$ cat config.mk
export PLATFORM = ihp-sg13g2
export DESIGN_NAME = plm_response_router
export DESIGN_NICKNAME = d
export VERILOG_FILES = /design/src/rtl/plm_response_router.sv
export SDC_FILE = /design/constraint.sdc
export NUM_CORES = 1
export LEC_CHECK = 0
export BUFFER_PORTS_ARGS = -buffer_cell sg13g2_buf_2
export CORE_MARGIN = 25
export CORE_UTILIZATION = 45
export DETAILED_ROUTE_END_ITERATION = 6
export PLACE_DENSITY = 0.67
export SYNTH_ARGS = -nofsm -noshare
export SYNTH_HDL_FRONTEND = slang
export SYNTH_SLANG_ARGS = --single-unit
$ cat constraint.sdc
create_clock -name clk -period 1.57 [get_ports clk]
set_clock_uncertainty 0.15 [all_clocks]
set_input_delay 0.157 -clock clk [delete_from_list [all_inputs] [get_ports clk]]
set_output_delay 0.157 -clock clk [all_outputs]
set_load 0.02 [all_outputs]
$ cat src/rtl/plm_response_router.sv
// PLM return path: delays each kernel's grant tag by the PLM read latency, captures
// the read word, and steers it (or a write ack) into a per-consumer FWFT response FIFO.

module plm_resp_fifo #(
  parameter int W     = 8,
  parameter int DEPTH = 2
) (
  input  logic         clk,
  input  logic         reset,
  input  logic         i_push,
  input  logic         i_push_wr,
  input  logic [W-1:0] i_push_data,
  input  logic         i_ready,
  output logic         o_valid,
  output logic         o_wr,
  output logic [W-1:0] o_data,
  output logic         o_overflow
);
  localparam int PW   = (DEPTH > 1) ? $clog2(DEPTH) : 1;
  localparam int CNTW = $clog2(DEPTH + 1);

  logic [W:0]      r_mem [DEPTH];
  logic [PW-1:0]   r_rd, r_wr;
  logic [CNTW-1:0] r_cnt;
  logic            r_ovf;
  logic            w_valid, w_pop, w_full, w_acc;

  function automatic logic [PW-1:0] f_inc(input logic [PW-1:0] p);
    return (p == PW'(DEPTH - 1)) ? '0 : p + PW'(1);
  endfunction

  assign w_valid = (r_cnt != '0);
  assign w_pop   = w_valid & i_ready;
  assign w_full  = (r_cnt == CNTW'(DEPTH));
  // A full FIFO still accepts a push when its head leaves in the same cycle.
  assign w_acc   = i_push & (~w_full | w_pop);

  always_ff @(posedge clk or posedge reset) begin
    if (reset) begin
      for (int i = 0; i < DEPTH; i++) r_mem[i] <= '0;
      r_rd  <= '0;
      r_wr  <= '0;
      r_cnt <= '0;
      r_ovf <= 1'b0;
    end else begin
      if (w_acc) begin
        r_mem[r_wr] <= {i_push_wr, i_push_data};
        r_wr        <= f_inc(r_wr);
      end
      if (w_pop) r_rd <= f_inc(r_rd);
      case ({w_acc, w_pop})
        2'b10:   r_cnt <= r_cnt + CNTW'(1);
        2'b01:   r_cnt <= r_cnt - CNTW'(1);
        default: r_cnt <= r_cnt;
      endcase
      if (i_push & ~w_acc) r_ovf <= 1'b1;
    end
  end

  assign o_valid    = w_valid;
  assign o_wr       = w_valid & r_mem[r_rd][W];
  assign o_data     = (w_valid & ~r_mem[r_rd][W]) ? r_mem[r_rd][W-1:0] : '0;
  assign o_overflow = r_ovf;
endmodule

module plm_response_router #(
  parameter int VALUE_WIDTH = 8,
  parameter int NCONSUMERS  = 2,
  parameter int NBANKS      = 1,
  parameter int NPORTS      = 1,
  parameter int PLM_LATENCY = 1,
  parameter int RESP_DEPTH  = 2,
  localparam int NKERNELS   = NBANKS * NPORTS,
  localparam int CW         = (NCONSUMERS > 1) ? $clog2(NCONSUMERS) : 1
) (
  input  logic                                   clk,
  input  logic                                   reset,
  input  logic [NKERNELS-1:0]                    grant_valid,
  input  logic [NKERNELS-1:0]                    grant_wr,
  input  logic [NKERNELS-1:0][CW-1:0]            grant_consumer,
  input  logic [NKERNELS-1:0][VALUE_WIDTH-1:0]   plm_outputs,
  output logic [NCONSUMERS-1:0]                  resp_valid,
  output logic [NCONSUMERS-1:0][VALUE_WIDTH-1:0] resp_data,
  output logic [NCONSUMERS-1:0]                  resp_wr,
  input  logic [NCONSUMERS-1:0]                  resp_ready,
  output logic [NCONSUMERS-1:0]                  overflow,
  output logic                                   collision
);
  typedef struct packed {
    logic          vld;
    logic          wr;
    logic [CW-1:0] con;
  } tag_t;

  tag_t [PLM_LATENCY-1:0][NKERNELS-1:0] r_tag;
  tag_t [NKERNELS-1:0]                  w_in, w_out;
  logic [NCONSUMERS-1:0]                w_push, w_push_wr;
  logic [NCONSUMERS-1:0][VALUE_WIDTH-1:0] w_push_data;
  logic                                 w_coll;
  logic                                 r_collision;

  always_comb begin
    for (int k = 0; k < NKERNELS; k++)
      w_in[k] = '{vld: grant_valid[k], wr: grant_wr[k], con: grant_consumer[k]};
  end

  // Free-running tag delay line; stage PLM_LATENCY-1 lines up with plm_outputs.
  always_ff @(posedge clk or posedge reset) begin
    if (reset) begin
      r_tag <= '0;
    end else begin
      r_tag[0] <= w_in;
      for (int i = 1; i < PLM_LATENCY; i++) r_tag[i] <= r_tag[i-1];
    end
  end

  assign w_out = r_tag[PLM_LATENCY-1];

  // Lowest kernel wins a consumer; out-of-range consumer indices never match.
  always_comb begin
    w_push      = '0;
    w_push_wr   = '0;
    w_push_data = '0;
    w_coll      = 1'b0;
    for (int c = 0; c < NCONSUMERS; c++) begin
      for (int k = 0; k < NKERNELS; k++) begin
        if (w_out[k].vld && (w_out[k].con == CW'(c))) begin
          if (w_push[c]) begin
            w_coll = 1'b1;
          end else begin
            w_push[c]      = 1'b1;
            w_push_wr[c]   = w_out[k].wr;
            w_push_data[c] = w_out[k].wr ? '0 : plm_outputs[k];
          end
        end
      end
    end
  end

  always_ff @(posedge clk or posedge reset) begin
    if (reset) r_collision <= 1'b0;
    else if (w_coll) r_collision <= 1'b1;
  end

  assign collision = r_collision;

  for (genvar c = 0; c < NCONSUMERS; c++) begin : g_cons
    plm_resp_fifo #(.W(VALUE_WIDTH), .DEPTH(RESP_DEPTH)) u_fifo (
      .clk         (clk),
      .reset       (reset),
      .i_push      (w_push[c]),
      .i_push_wr   (w_push_wr[c]),
      .i_push_data (w_push_data[c]),
      .i_ready     (resp_ready[c]),
      .o_valid     (resp_valid[c]),
      .o_wr        (resp_wr[c]),
      .o_data      (resp_data[c]),
      .o_overflow  (overflow[c])
    );
  end
endmodule

* Word level (Yosys, flattened, before mapping)
Index checks and enable logic that the tools add are counted.
Storage, ports and cells: bits in registers 49, bits in latches 0, RAM bits 0, ROM bits 0, output and inout bits 23, word-level logic and storage cells 93, memories 0
Operators by class: add/subtract/negate cells 8, $mul 0, divide/modulo/power cells 0, magnitude comparators 6, equality and inequality tests 6, shift operators 0, muxes and demuxes 27, bitwise logic cells 23, reduce and logical (&&, ||, !) cells 8
Operators by type and width (number):
- 9-bit 2-to-1 mux | 8
- 8-bit 2-to-1 mux | 5
- 18-bit bitwise mux | 2
- 9-bit demux with 1-bit select | 2
- 1-bit AND | 10
- 2-bit equality test (second input constant) | 4
- 2-bit >= comparator (second input constant) | 4
- 1-bit 2-to-1 mux | 8
- 1-bit NOT with 2-bit output | 4
- 2-bit one-hot mux with 2 select lines | 2
- 2-bit nonzero test | 4
- 1-bit NOT | 7
- 1-bit adder (second input constant) | 4
- 2-bit by 1-bit adder with 2-bit output (second input constant) | 2
- 2-bit by 1-bit equality test with 1-bit output (second input constant) | 2
- 1-bit logical AND | 4
- 2-bit by 1-bit less-than comparator with 1-bit output (second input constant) | 2
- 2-bit by 1-bit subtractor with 2-bit output (second input constant) | 2
- 1-bit OR | 2

* Longest topological paths before layout
Gate-level depths: netlist of the first run.
word-level depth 7, mapped depth 6, depth with buffers taken out 4

* Cells and area by module
From an unflattened synthesis of the first run, not the netlist that was laid out.
Unflattened totals: cell total of the unflattened synthesis 234, area, all modules 4468.8 um^2
By module, submodules not included:
- plm_resp_fifo | times used 2, cells an instance 99, area each 2026.6 um^2, sequential area each 1126.7 um^2
- plm_response_router | times used 1, cells an instance 36, area each 415.5 um^2, sequential area each 147.0 um^2

* Worst setup path after synthesis of the first run
No wires, ideal clock.
path kind reg2out, from register g_cons[0].u_fifo.r_rd, to output port resp_data[0] (netlist name), arrival 797 ps, data required time 1263 ps, setup slack 466 ps, cell stages (with the launch flop) 5, path buffers 1, cells stage by stage dfrbpq_1 -> buf_2 -> mux2_1 -> nand2b_1 -> nor2_1
RTL lines:
- start, declared | RTL line 23 | logic [PW-1:0] r_rd, r_wr;
- start signal, assigned | RTL line 50 | if (w_pop) r_rd <= f_inc(r_rd);
- end, declared | RTL line 83 | output logic [NCONSUMERS-1:0][VALUE_WIDTH-1:0] resp_data,

==> results, run 1 <==
- The run finished with clean final reports.
- The most used flip-flop cell after synthesis is sg13g2_dfrbpq_1.
- The register area share after synthesis is a little under three fifths.
- The number of max-fanout violations in the final report came to 0.
- The first global-routing pass estimated 10600 um of wire.
- After synthesis the cells add up to between 4000 and 5000 sq um.
- Synthesis instantiated 23 different standard cells from the library.
- The congestion estimate from routability-driven global placement came to around 0.48.
- The initial antenna violation count came to 0.
- The count of routing violations after the opening detailed-route iteration is 76.
- The period utilization is between 90% and 100%.
- Of the total power, combinational logic draws 25.7%.
- The clock buffer count from CTS is 9.
- The relative slew slack is 89.5%.
- Summed over all nets, the switching power comes to between 0.9 and 1 mW.
- The share of post-route cells with drive strength above 1 is a little under a fifth.
- The detailed-routing wirelength on Metal2 is 3650 um.
- Setup repair after global routing left no endpoint under its margin.
- The post-synth net total is 229.
- The Metal3 track utilization from global routing is approximately 7%.
- The total area inside the core boundary comes to a little over 9000 sq um.
- The library cells used most frequently in the layout, excluding fill and tap cells, are sg13g2_dfrbpq_1 (49), sg13g2_buf_2 (40), sg13g2_mux2_1 (38).
- The post-placement cell count is 250.
- The initial core utilization is a little under half.
- Clock-pin slew was measured on the worst setup and hold paths at approximately 40 ps.
- The post-DP HPWL is between 5000 and 6000 um.
- Metal2 is the most crowded layer.
- The total number of H-tree levels is 3.
- For this run the aggregate overflow at the end of global routing stands at 0.
- The startpoint of the most critical hold path is resp_ready[0].
- At the pin with the least slew margin, the transition time is 263 ps.
- The max-slew violation count was 0.
- In the detailed route, the total length drawn on Metal3 is slightly below 3000 um.
- In the global route stage, overall resource usage came out at 4.42%.
- The worst supply voltage drop on vdd is roughly 4.2 mV.
- In this run the remaining antenna-violating nets after routing total 0.
- Sequential cells burn slightly above 60% of the power.
- The non-filler instance count after layout is 270.
- The count of input and output buffers is 36.
- The y dimension of the die is about 150 um.
- The total chip power is between 4 and 5 mW.
- The internal power of the cells totals 3.26 mW.
- In this run the static leakage power is 293 nW.
- For this run, global-route usage on Metal2 was measured as between 10 and 15%.
- The final instance area is between 4000 and 5000 sq um.
- The gate count of the mapped netlist is between 200 and 250.
- The switching part of the total is a little under a quarter.
- The kind of start point of the critical path is a flop.
- The worst flop-to-flop path startpoint is r_tag[0].
- The number of global-route vias before repair is 1706.
- The area of placed instances is 4510 sq um.
- Dividing total power by cell area gives a power density of 888 nW/um^2.
- The total detailed-routing wirelength is 6640 um.
- The register-to-register path setup slack is around 260 ps.
- For this run, the detailed router's first-pass iteration total came to 4.
- The floorplan step defined a die boundary enclosing around 22000 sq um.
- The floorplan has 25 rows.
- The required time at the endpoint of the critical path is approximately 1300 ps.
- After synthesis the netlist holds a flip-flop and latch count of just under 50.
- The total number of nets in the final design is 280.
- The clock drives between 40 and 50 sinks.
- Setup violations remaining at the end of the flow were counted as 0.
- Global routing used 0% of the available Metal4 tracks.
- Dividing the detail-routed via count by the number of cells gives around 5.6.
- The largest net degree at the start of global routing is 9.
- STA puts the critical path data arrival time at 1110 ps.
- The final worst hold slack is between 15 and 20 ps.
- The longest clock path from root to sink contains 2 buffers.
- For the worst-skew pair, the clock arrives at the later sink with an insertion delay of roughly 230 ps.
- The Metal4 layer wire length in the routed design is approximately 12 um.
- The clock network is responsible for 12.0% of the overall power.
- The TritonCTS clock tree is done.
- Measured in cells, the most critical reg-to-reg path has a length of 5.
- The floorplan step set the die width to between 100 and 150 um.
- Clock tree synthesis selected as its root buffer the cell sg13g2_buf_4.
- The maximum frequency from static timing analysis is approximately 700 MHz.
- The type of the worst min-delay path is input port to flop.
- The tap cell instance count is 0.
- The average size of a mapped cell is 19.7 sq um.
- The maximum fanout count along the critical path is 8.
- For hold timing, the worst endpoint is g_cons[0].u_fifo.r_rd.
- For this run, the number of Yosys warnings is 1.
- STA classifies the critical path endpoint as an output port.
- The max-capacitance violation count is 0.
- After detailed routing, the number of remaining DRC violations is 0.
- After routing, the total negative slack on setup checks comes to 0 ps.
- The final critical-path required period is 1420 ps.
- The endpoint of the worst-slack reg-to-reg timing path is g_cons[1].u_fifo.r_mem[10].
- The diode insertion count for antenna repair is 0.
- Counting instances, the worst hold path has a depth of 3.
- The routed wirelength normalized by instance count is between 20 and 25 um.
- The worst setup path is of the flop to output port kind.
- The total count of hold-check failures in the final report is 0.
- Compared with the post-synthesis result, the final layout area differs by 12.4%.
- The total vias in the final route is around 1500.
- The total I/O pin count is 38.
- The most common library cell in the layout ignoring fill and taps is sg13g2_dfrbpq_1.
==> sequential cells by signal, summed over array words and instances (netlist names) <==
| name | cells |
|---|---|
| g_cons.u_fifo.r_wr | 2 |
| g_cons.u_fifo.o_overflow | 2 |
| g_cons.u_fifo.r_mem | 36 |
| g_cons.u_fifo.r_cnt | 4 |
| r_tag | 3 |
| g_cons.u_fifo.r_rd | 2 |
==> synth_stat cells, types with 2 or more instances <==
| cell type | number | area (sq um) |
|---|---|---|
| sg13g2_mux2_1 | 38 | 689 |
| sg13g2_nand2_1 | 2 | 14.5 |
| sg13g2_nand3_1 | 2 | 18.1 |
| sg13g2_nor2b_1 | 27 | 245 |
| sg13g2_nor2_1 | 26 | 189 |
| sg13g2_nor3_1 | 3 | 27.2 |
| sg13g2_xnor2_1 | 5 | 72.6 |
| sg13g2_buf_4 | 3 | 43.5 |
| sg13g2_buf_1 | 10 | 72.6 |
| sg13g2_and2_1 | 2 | 18.1 |
| sg13g2_a21oi_1 | 21 | 191 |
| sg13g2_nand2b_1 | 5 | 45.4 |
| sg13g2_inv_1 | 5 | 27.2 |
| sg13g2_o21ai_1 | 3 | 27.2 |
| sg13g2_buf_2 | 4 | 36.3 |
| sg13g2_or2_1 | 3 | 27.2 |
| sg13g2_dfrbpq_1 | 49 | 2400 |
==> layer usage <==
| metal | up-vias | part of all wire, % |
|---|---|---|
| Metal5 | - | 0 |
| Metal4 | 0 | 0.18 |
| Metal3 | 2 | 45 |
| Metal2 | 660 | 55 |
| Metal1 | 848 | - |
==> timing repair <==
action,in CTS,in global routing
setup buffers,0,0
gates resized for setup,0,0
endpoints found under the setup margin,0,0
endpoints found under the hold margin,4,0
hold buffers,4,0
==> cells by family (layout without fill, tap and decap cells) <==
group	after synthesis	in the layout	synth area share [%]
xor+xnor	5	5	1.72
compound gates	26	26	5.71
other cells	1	1	0.172
mux	38	38	16.3
simple gates	72	72	14.4
flops	49	49	56.8
buf+inv	23	79	4.81
==> power by group through the flow <==
stage	registers [mW]	clock network [mW]	logic (mW)
2_1_floorplan	2.57	0	0.905
3_3_place_gp	2.66	0	1.08
3_5_place_dp	2.66	0	1.09
4_1_cts	2.64	0.517	1.10
5_1_grt	2.68	0.557	1.21
6_report	2.63	0.505	1.08
==> per-stage QoR <==
| step | setup slack [ps] | utilization (%) |
|---|---|---|
| after floorplan | 198 | - |
| after global placement | 306 | 49.7 |
| after detailed placement | 280 | 49.7 |
| after global routing | 24.6 | 52.3 |
| after CTS | 111 | 52.3 |
| final | 148 | 52.3 |
==> worst max-delay path by stage <==
stage / from / end / slack (ps) / depth (start not counted)
floorplan: reset / g_cons[0].u_fifo.o_overflow / 200 / 1
global placement: r_tag[0] / g_cons[1].u_fifo.r_mem[16] / 310 / 5
detailed placement: r_tag[0] / g_cons[1].u_fifo.r_mem[13] / 280 / 5
CTS: g_cons[0].u_fifo.r_rd / resp_data[6] / 110 / 4
global route: g_cons[0].u_fifo.r_rd / resp_data[4] / 20 / 4
finish: g_cons[0].u_fifo.r_rd / resp_data[2] / 150 / 4
==> final cells by class <==
class	instances	area, sq um
fill	515	4330
sequential	49	2400
multi-input combinational	141	1610
timing repair buffer	58	530
clock buffer	9	131
clock inverter	7	38.1
inverter	5	27.2
tie	1	7.26
==> worst max-delay path, cell delays in order (launching register included) <==
cell             delay [ps]
sg13g2_dfrbpq_1         250
sg13g2_mux2_1           200
sg13g2_nand2b_1         220
sg13g2_nor2_1           100
sg13g2_buf_2            120
Note: power is estimated with default switching activity, not from simulation.
==> inputs of run 2 (changes only) <==
BUFFER_PORTS_ARGS = -buffer_cell sg13g2_buf_4   (was -buffer_cell sg13g2_buf_2)
CAP_MARGIN = 0   (was not set)
==> results, run 2 (same netlist as run 1, synthesis figures left out) <==
- The register with the most flip-flops in the final layout is g_cons.u_fifo.r_mem.
- At the worst endpoint, the required time is between 1000 and 1500 ps.
- The total I/O pin count is 38.
- The number of global-route vias before repair is 1638.
- The total detailed-routing wirelength is 6720 um.
- The count of endpoints failing setup in the final report is 0.
- The clock slew seen by the registers of the worst setup and hold paths is 50 ps.
- The sum of overflow across all layers after global routing is 0.
- The TritonCTS sink count is just under 50.
- The total count of hold-check failures in the final report is 0.
- The period utilization is about nine tenths.
- In the final layout, the share of cells above drive strength 1 is between 10% and 20%.
- The total length of routed Metal3 wires is 2950 um.
- The clock latency reported for the late side of the worst-skew pair is 230 ps.
- The tool flagged a number of max-cap violations equal to 0.
- The area of the core is between 9000 and 10000 sq um.
- The routed design could run at a clock period as short as 1420 ps.
- The final instance area is approximately 5000 sq um.
- The actual slew at the worst max-slew pin is 239 ps.
- For this run, the number of standard cells in the final layout without fillers is 272.
- The number of placed instances, taps included, is roughly 250.
- The average via count per standard cell is between 5 and 6.
- The repair_antennas step left the layout with diodes totalling 0.
- Data arrives at the worst endpoint at around 1100 ps.
- The floorplan step defined a die boundary enclosing approximately 22000 sq um.
- The run finished with clean final reports.
- The detailed-route DRC error count is 0.
- For this design the ratio of total power to cell area is 867 nW/um^2.
- TritonCTS built the clock tree.
- The count of input and output buffers is 36.
- The register-to-register path setup slack is 290 ps.
- For this design the static power due to leakage is 290 nW.
- The root buffer cell chosen for the clock tree is sg13g2_buf_4.
- Dividing the detail-routed wire length by the instance count gives about 25 um.
- The max-slew violation count is 0.
- For this configuration, the core starts out at a cell density of a little under half.
- The die is between 100 and 150 um tall.
- After floorplanning, the core was divided into 25 placement rows.
- The worst-case IR drop observed on VDD is around 5.2 mV.
- The tap cell instance count is 0.
- The growth of design area from synthesis to finish is 17.7%.
- The initial antenna violation count is 0.
- The number of max-fanout violations in the final report came to 0.
- The area of placed instances is between 4000 and 5000 sq um.
- Along the worst path, the maximum fanout reaches 8.
- The path class of the tightest hold or removal check is input port to flop.
- The register with the most flip-flops in the layout has 36 of them.
- The first-pass GRT wire length is between 10000 and 15000 um.
- The detailed-routing wirelength on Metal2 is 3740 um.
- The global-route usage over all layers is between 4 and 5%.
- The startpoint of the most critical hold path is plm_outputs[3].
- The relative slew slack is 90.5%.
- The maximum frequency from static timing analysis is 705 MHz.
- The clock tree buffer depth is 2.
- The endpoint of the worst-slack reg-to-reg timing path is g_cons[1].u_fifo.r_mem[13].
- The largest registers in the layout are g_cons.u_fifo.r_mem: 36 flops, g_cons.u_fifo.r_cnt: 4 flops, r_tag: 3 flops.
- Measured along the x axis, the die boundary spans about 150 um.
- At the end of routability-driven placement, the weighted congestion stood at 0.480.
- The critical path start-end classification is flop to output port.
- After filler insertion, the fill cell instance count of the layout stands at a little under 500.
- The Metal4 layer wire length in the routed design is about 30 um.
- The largest net degree at the start of global routing is 9.
- The remaining number of nets flagged by the antenna check after routing is 0.
- The clock buffer count from CTS is 9.
- Once detailed placement completed, the half-perimeter wirelength came to slightly above 5000 um.
- The net count of the finished layout is approximately 280.
- The library cell used most frequently in the layout, excluding fill and tap cells, is sg13g2_dfrbpq_1.
- In the layout the commonest cells are sg13g2_dfrbpq_1 (49), sg13g2_buf_4 (45), sg13g2_mux2_1 (38).
- The endpoint class of the critical path is an output port.
- Setup repair after global routing left no endpoint under its margin.
- The worst flop-to-flop path startpoint is r_tag[0].
- The worst hold path stage count is 3.
- The first detailed-routing pass took 4 iterations.
- In this run, the number of DRC markers left after iteration 0 of detailed routing was 73.
- The final worst hold slack is 80.8 ps.
- The setup TNS after final layout is 0 ps.
- The total vias in the final route is 1501.
- For the worst flop-to-flop path, the logic depth is 5.
- The total number of H-tree levels is 3.
- The worst setup path is launched from a flop.
- The top layer reached by signal wires is Metal4.
- Once the clock tree was built, the setup fixing pass inserted 0 buffers.
- The path with the worst hold slack has its endpoint at g_cons[1].u_fifo.r_mem[12].
==> run 2: per-layer routing <==
layer | up-vias | GRT usage [%]
Metal5 | - | 0
Metal1 | 856 | -
Metal2 | 639 | 11.4
Metal3 | 6 | 6.97
Metal4 | 0 | 0
==> run 2: what timing repair did <==
action                     4_1_cts  5_1_grt
setup endpoints to repair        0        4
hold buffers                     5        0
gates resized for setup          0        1
hold endpoints to repair         6        0
==> run 2: how the worst max path moves through the flow <==
stage	startpoint	end	cells past startpoint
2_1_floorplan	reset	g_cons[0].u_fifo.o_overflow	1
3_3_place_gp	r_tag[0]	g_cons[1].u_fifo.r_mem[10]	5
3_5_place_dp	r_tag[0]	g_cons[1].u_fifo.r_mem[13]	5
4_1_cts	g_cons[0].u_fifo.r_rd	resp_data[4]	4
5_1_grt	g_cons[0].u_fifo.r_rd	resp_data[7]	5
6_report	g_cons[0].u_fifo.r_rd	resp_data[7]	5
==> run 2: report_power, final <==
| group | switching (mW) | internal [mW] |
|---|---|---|
| registers | 0.199 | 2.43 |
| clock network | 0.269 | 0.224 |
| logic | 0.496 | 0.693 |
==> run 2: stage by stage <==
step                power, mW  setup WS (ps)  utilization, %
CTS                      4.35           94.5            54.8
global route             4.55           9.14            54.8
detailed placement       3.85            283            52.0
global placement         3.83            318            52.0
floorplan                3.48            198               -
finish                   4.31            153            54.8
==> run 2: cell type report <==
| cell class | count | area, sq um | area share, % |
|---|---|---|---|
| multi-input cells | 141 | 1620 | 32.5 |
| tie cells | 1 | 7.26 | 0.146 |
| flip-flops and latches | 49 | 2400 | 48.3 |
| clock inverters | 7 | 38.1 | 0.766 |
| repair buffers | 60 | 751 | 15.1 |
| inverters | 5 | 27.2 | 0.547 |
| clock buffers | 9 | 131 | 2.63 |
==> run 2: critical path: stages, from the launching register on <==
cell,delay (ps)
sg13g2_dfrbpq_1,240
sg13g2_buf_1,160
sg13g2_buf_1,180
sg13g2_a21oi_1,110
sg13g2_nor2_1,70
sg13g2_buf_4,120
==> inputs of run 3 (changes only) <==
clock period = 1.69 ns   (was 1.57 ns; I/O delays follow)
==> results, run 3 (same netlist as run 1, synthesis figures left out) <==
- The worst setup path is captured at an output port.
- The total die area is approximately 22000 sq um.
- The leakage power is between 200 and 300 nW.
- Across the VDD grid, the largest voltage drop is 5.21 mV.
- The number of resized instances in the post-cts repair step is 0.
- The total count of hold-check failures in the final report came to 0.
- The largest single stage delay on the critical path is between 200 and 300 ps.
- After floorplanning, the core was divided into 25 placement rows.
- The final layout contains between 200 and 300 nets.
- Relative to the synthesized area, the layout overhead comes to 17.1%.
- The clock buffer count from CTS is 9.
- The longest clock path from root to sink contains 2 buffers.
- The required time at the endpoint of the critical path is around 1400 ps.
- The worst-case setup margin in the final layout is about 240 ps.
- The period utilization is between 80% and 90%.
- For this design the ratio of total power to cell area is 808 nW/um^2.
- The relative slew slack is between 80% and 90%.
- The non-filler instance count after layout is 269.
- The total I/O pin count is 38.
- The detailed router finished its first iteration with slightly below 100 violations.
- Traced cell by cell, the critical path runs through mux2_1 -> nand2b_1 -> nor2_1 -> buf_4.
- The worst register-to-register path begins at r_tag[0].
- The flow inserted 0 tap cells.
- The max-capacitance violation count is 0.
- The area of the core is about 9100 sq um.
- The type of the worst min-delay path is input port to flop.
- The post-placement cell count is between 200 and 250.
- The flow ran to the end, and the final reports show no timing, DRC or antenna violations.
- The register with the highest flop count is g_cons.u_fifo.r_mem.
- The library cell used most frequently in the layout, excluding fill and tap cells, is sg13g2_dfrbpq_1.
- The TritonCTS sink count is 49.
- The diode insertion count for antenna repair is 0.
- The final estimated routing congestion in global placement is slightly below 0.5.
- The total chip power is ~4.0 mW.
- The critical path is of the flop to output port type.
- The register with the most flip-flops in the layout has 36 of them.
- The root buffer cell chosen for the clock tree is sg13g2_buf_4.
- The number of global-route vias before repair is about 1600.
- For the pin with the worst max-slew slack, the measured transition is between 200 and 300 ps.
- Summed over all layers, the routed wires come to about 6700 um.
- Leaving out fill and tap cells, the most frequent cells in the layout are sg13g2_dfrbpq_1 (49), sg13g2_buf_4 (45), sg13g2_mux2_1 (38).
- In the final layout, the share of cells above drive strength 1 is between 10% and 20%.
- The count of input and output buffers is 36.
- The worst hold path stage count is 3.
- Data arrives at the worst endpoint at ~1100 ps.
- The register-to-register path setup slack is between 300 and 400 ps.
- The startpoint identified for the worst hold timing path is plm_outputs[3].
- The routed wirelength normalized by instance count is 24.8 um.
- The total buffers and inverters traversed by the critical path is 1.
- The sum of overflow across all layers after global routing is 0.
- The average via count per standard cell is approximately 5.6.
- The largest net degree at the start of global routing is 9.
- Clock-pin slew was measured on the worst setup and hold paths at 50 ps.
- The post-DP HPWL is around 5000 um.
- TritonCTS built the clock tree.
- The total vias in the final route is about 1500.
- The setup TNS after final layout is 0 ps.
- The kind of cell with the highest combined delay on the critical path is simple AND/OR/NAND/NOR gates.
- The slowest stage of the critical path is the sg13g2_dfrbpq_1 cell.
- The detailed-route DRC error count is 0.
- The worst slack at placement is around 380 ps.
- The number of max-fanout violations in the final report came to 0.
- The first global-routing pass estimated between 10000 and 15000 um of wire.
- The number of iterations in the first detailed-routing pass is 4.
- The count of nets left with antenna violations once routing finished came out at 0.
- The floorplan step set the die width to 147 um.
- Setup repair after global routing left no endpoint under its margin.
- The endpoint of the worst-slack reg-to-reg timing path is g_cons[1].u_fifo.r_mem[10].
- In the final layout, the registers with the most flip-flops are g_cons.u_fifo.r_mem: 36 flops, g_cons.u_fifo.r_cnt: 4 flops, r_tag: 3 flops.
- Measured on the finished design, the core utilization comes to a little over half.
- Measured in cells, the most critical reg-to-reg path has a length of 5.
- For hold timing, the worst endpoint is g_cons[0].u_fifo.r_mem[3].
- The final critical-path required period is around 1400 ps.
- The global-route usage over all layers is around 4.5%.
- The initial antenna violation count is 0.
- The initial utilization of the core area, before any placement, comes to about 47%.
- The max-slew violation count is 0.
- The worst setup path is launched from a flop.
- The die is 147 um tall.
- Setup violations remaining at the end of the flow were counted as 0.
- The maximum fanout count along the critical path is 8.
- The clock latency reported for the late side of the worst-skew pair is 230 ps.
- The maximum frequency from static timing analysis is a little under 700 MHz.
- The clock tree synthesis step divided the H-tree into 3 levels.
==> run 3: final cells by class <==
cell class	count	area [sq um]
multi-input cells	141	1610
clock inverters	7	38.1
inverters	5	27.2
tie cells	1	7.26
flip-flops and latches	49	2400
clock buffers	9	131
fillers	484	4130
repair buffers	57	728
==> run 3: report_power, final <==
part | switching [mW] | total, mW | internal (mW)
registers | 0.186 | 2.44 | 2.26
clock network | 0.258 | 0.468 | 0.209
logic | 0.449 | 1.08 | 0.636
==> run 3: worst max-delay path by stage <==
stage | from | endpoint | slack [ps] | depth (start not counted)
2_1_floorplan | reset | g_cons[0].u_fifo.o_overflow | 310 | 1
3_3_place_gp | r_tag[0] | g_cons[1].u_fifo.r_mem[10] | 400 | 5
3_5_place_dp | r_tag[2] | g_cons[1].u_fifo.r_mem[15] | 380 | 5
4_1_cts | g_cons[0].u_fifo.r_rd | resp_data[4] | 210 | 4
5_1_grt | g_cons[0].u_fifo.r_rd | resp_data[5] | 90 | 4
6_report | g_cons[0].u_fifo.r_rd | resp_data[4] | 240 | 4
==> run 3: worst register-to-register path: stages, from the launching register on <==
cell and delay [ps]:
sg13g2_dfrbpq_1 200, sg13g2_and2_1 170, sg13g2_o21ai_1 100, sg13g2_nor2_1 110, sg13g2_buf_1 240, sg13g2_mux2_1 220
==> run 3: through the flow <==
stage	cell area, sq um	hold WS, ps
detailed placement	4690	111
floorplan	4220	51.2
CTS	4940	88.8
finish	4940	98.3
global placement	4690	111
global route	4940	93.5
==> run 3: routing by layer <==
layer	global-route usage [%]	wire length [um]	up-vias
Metal5	0	0	-
Metal4	0	66	0
Metal3	7.02	3010	18
Metal2	11.6	3600	628
Metal1	-	-	849
==> run 3: timing repair <==
action / in CTS / in global routing
hold endpoints to repair: 6 / 0
hold buffers: 5 / 0
setup buffers: 0 / 0
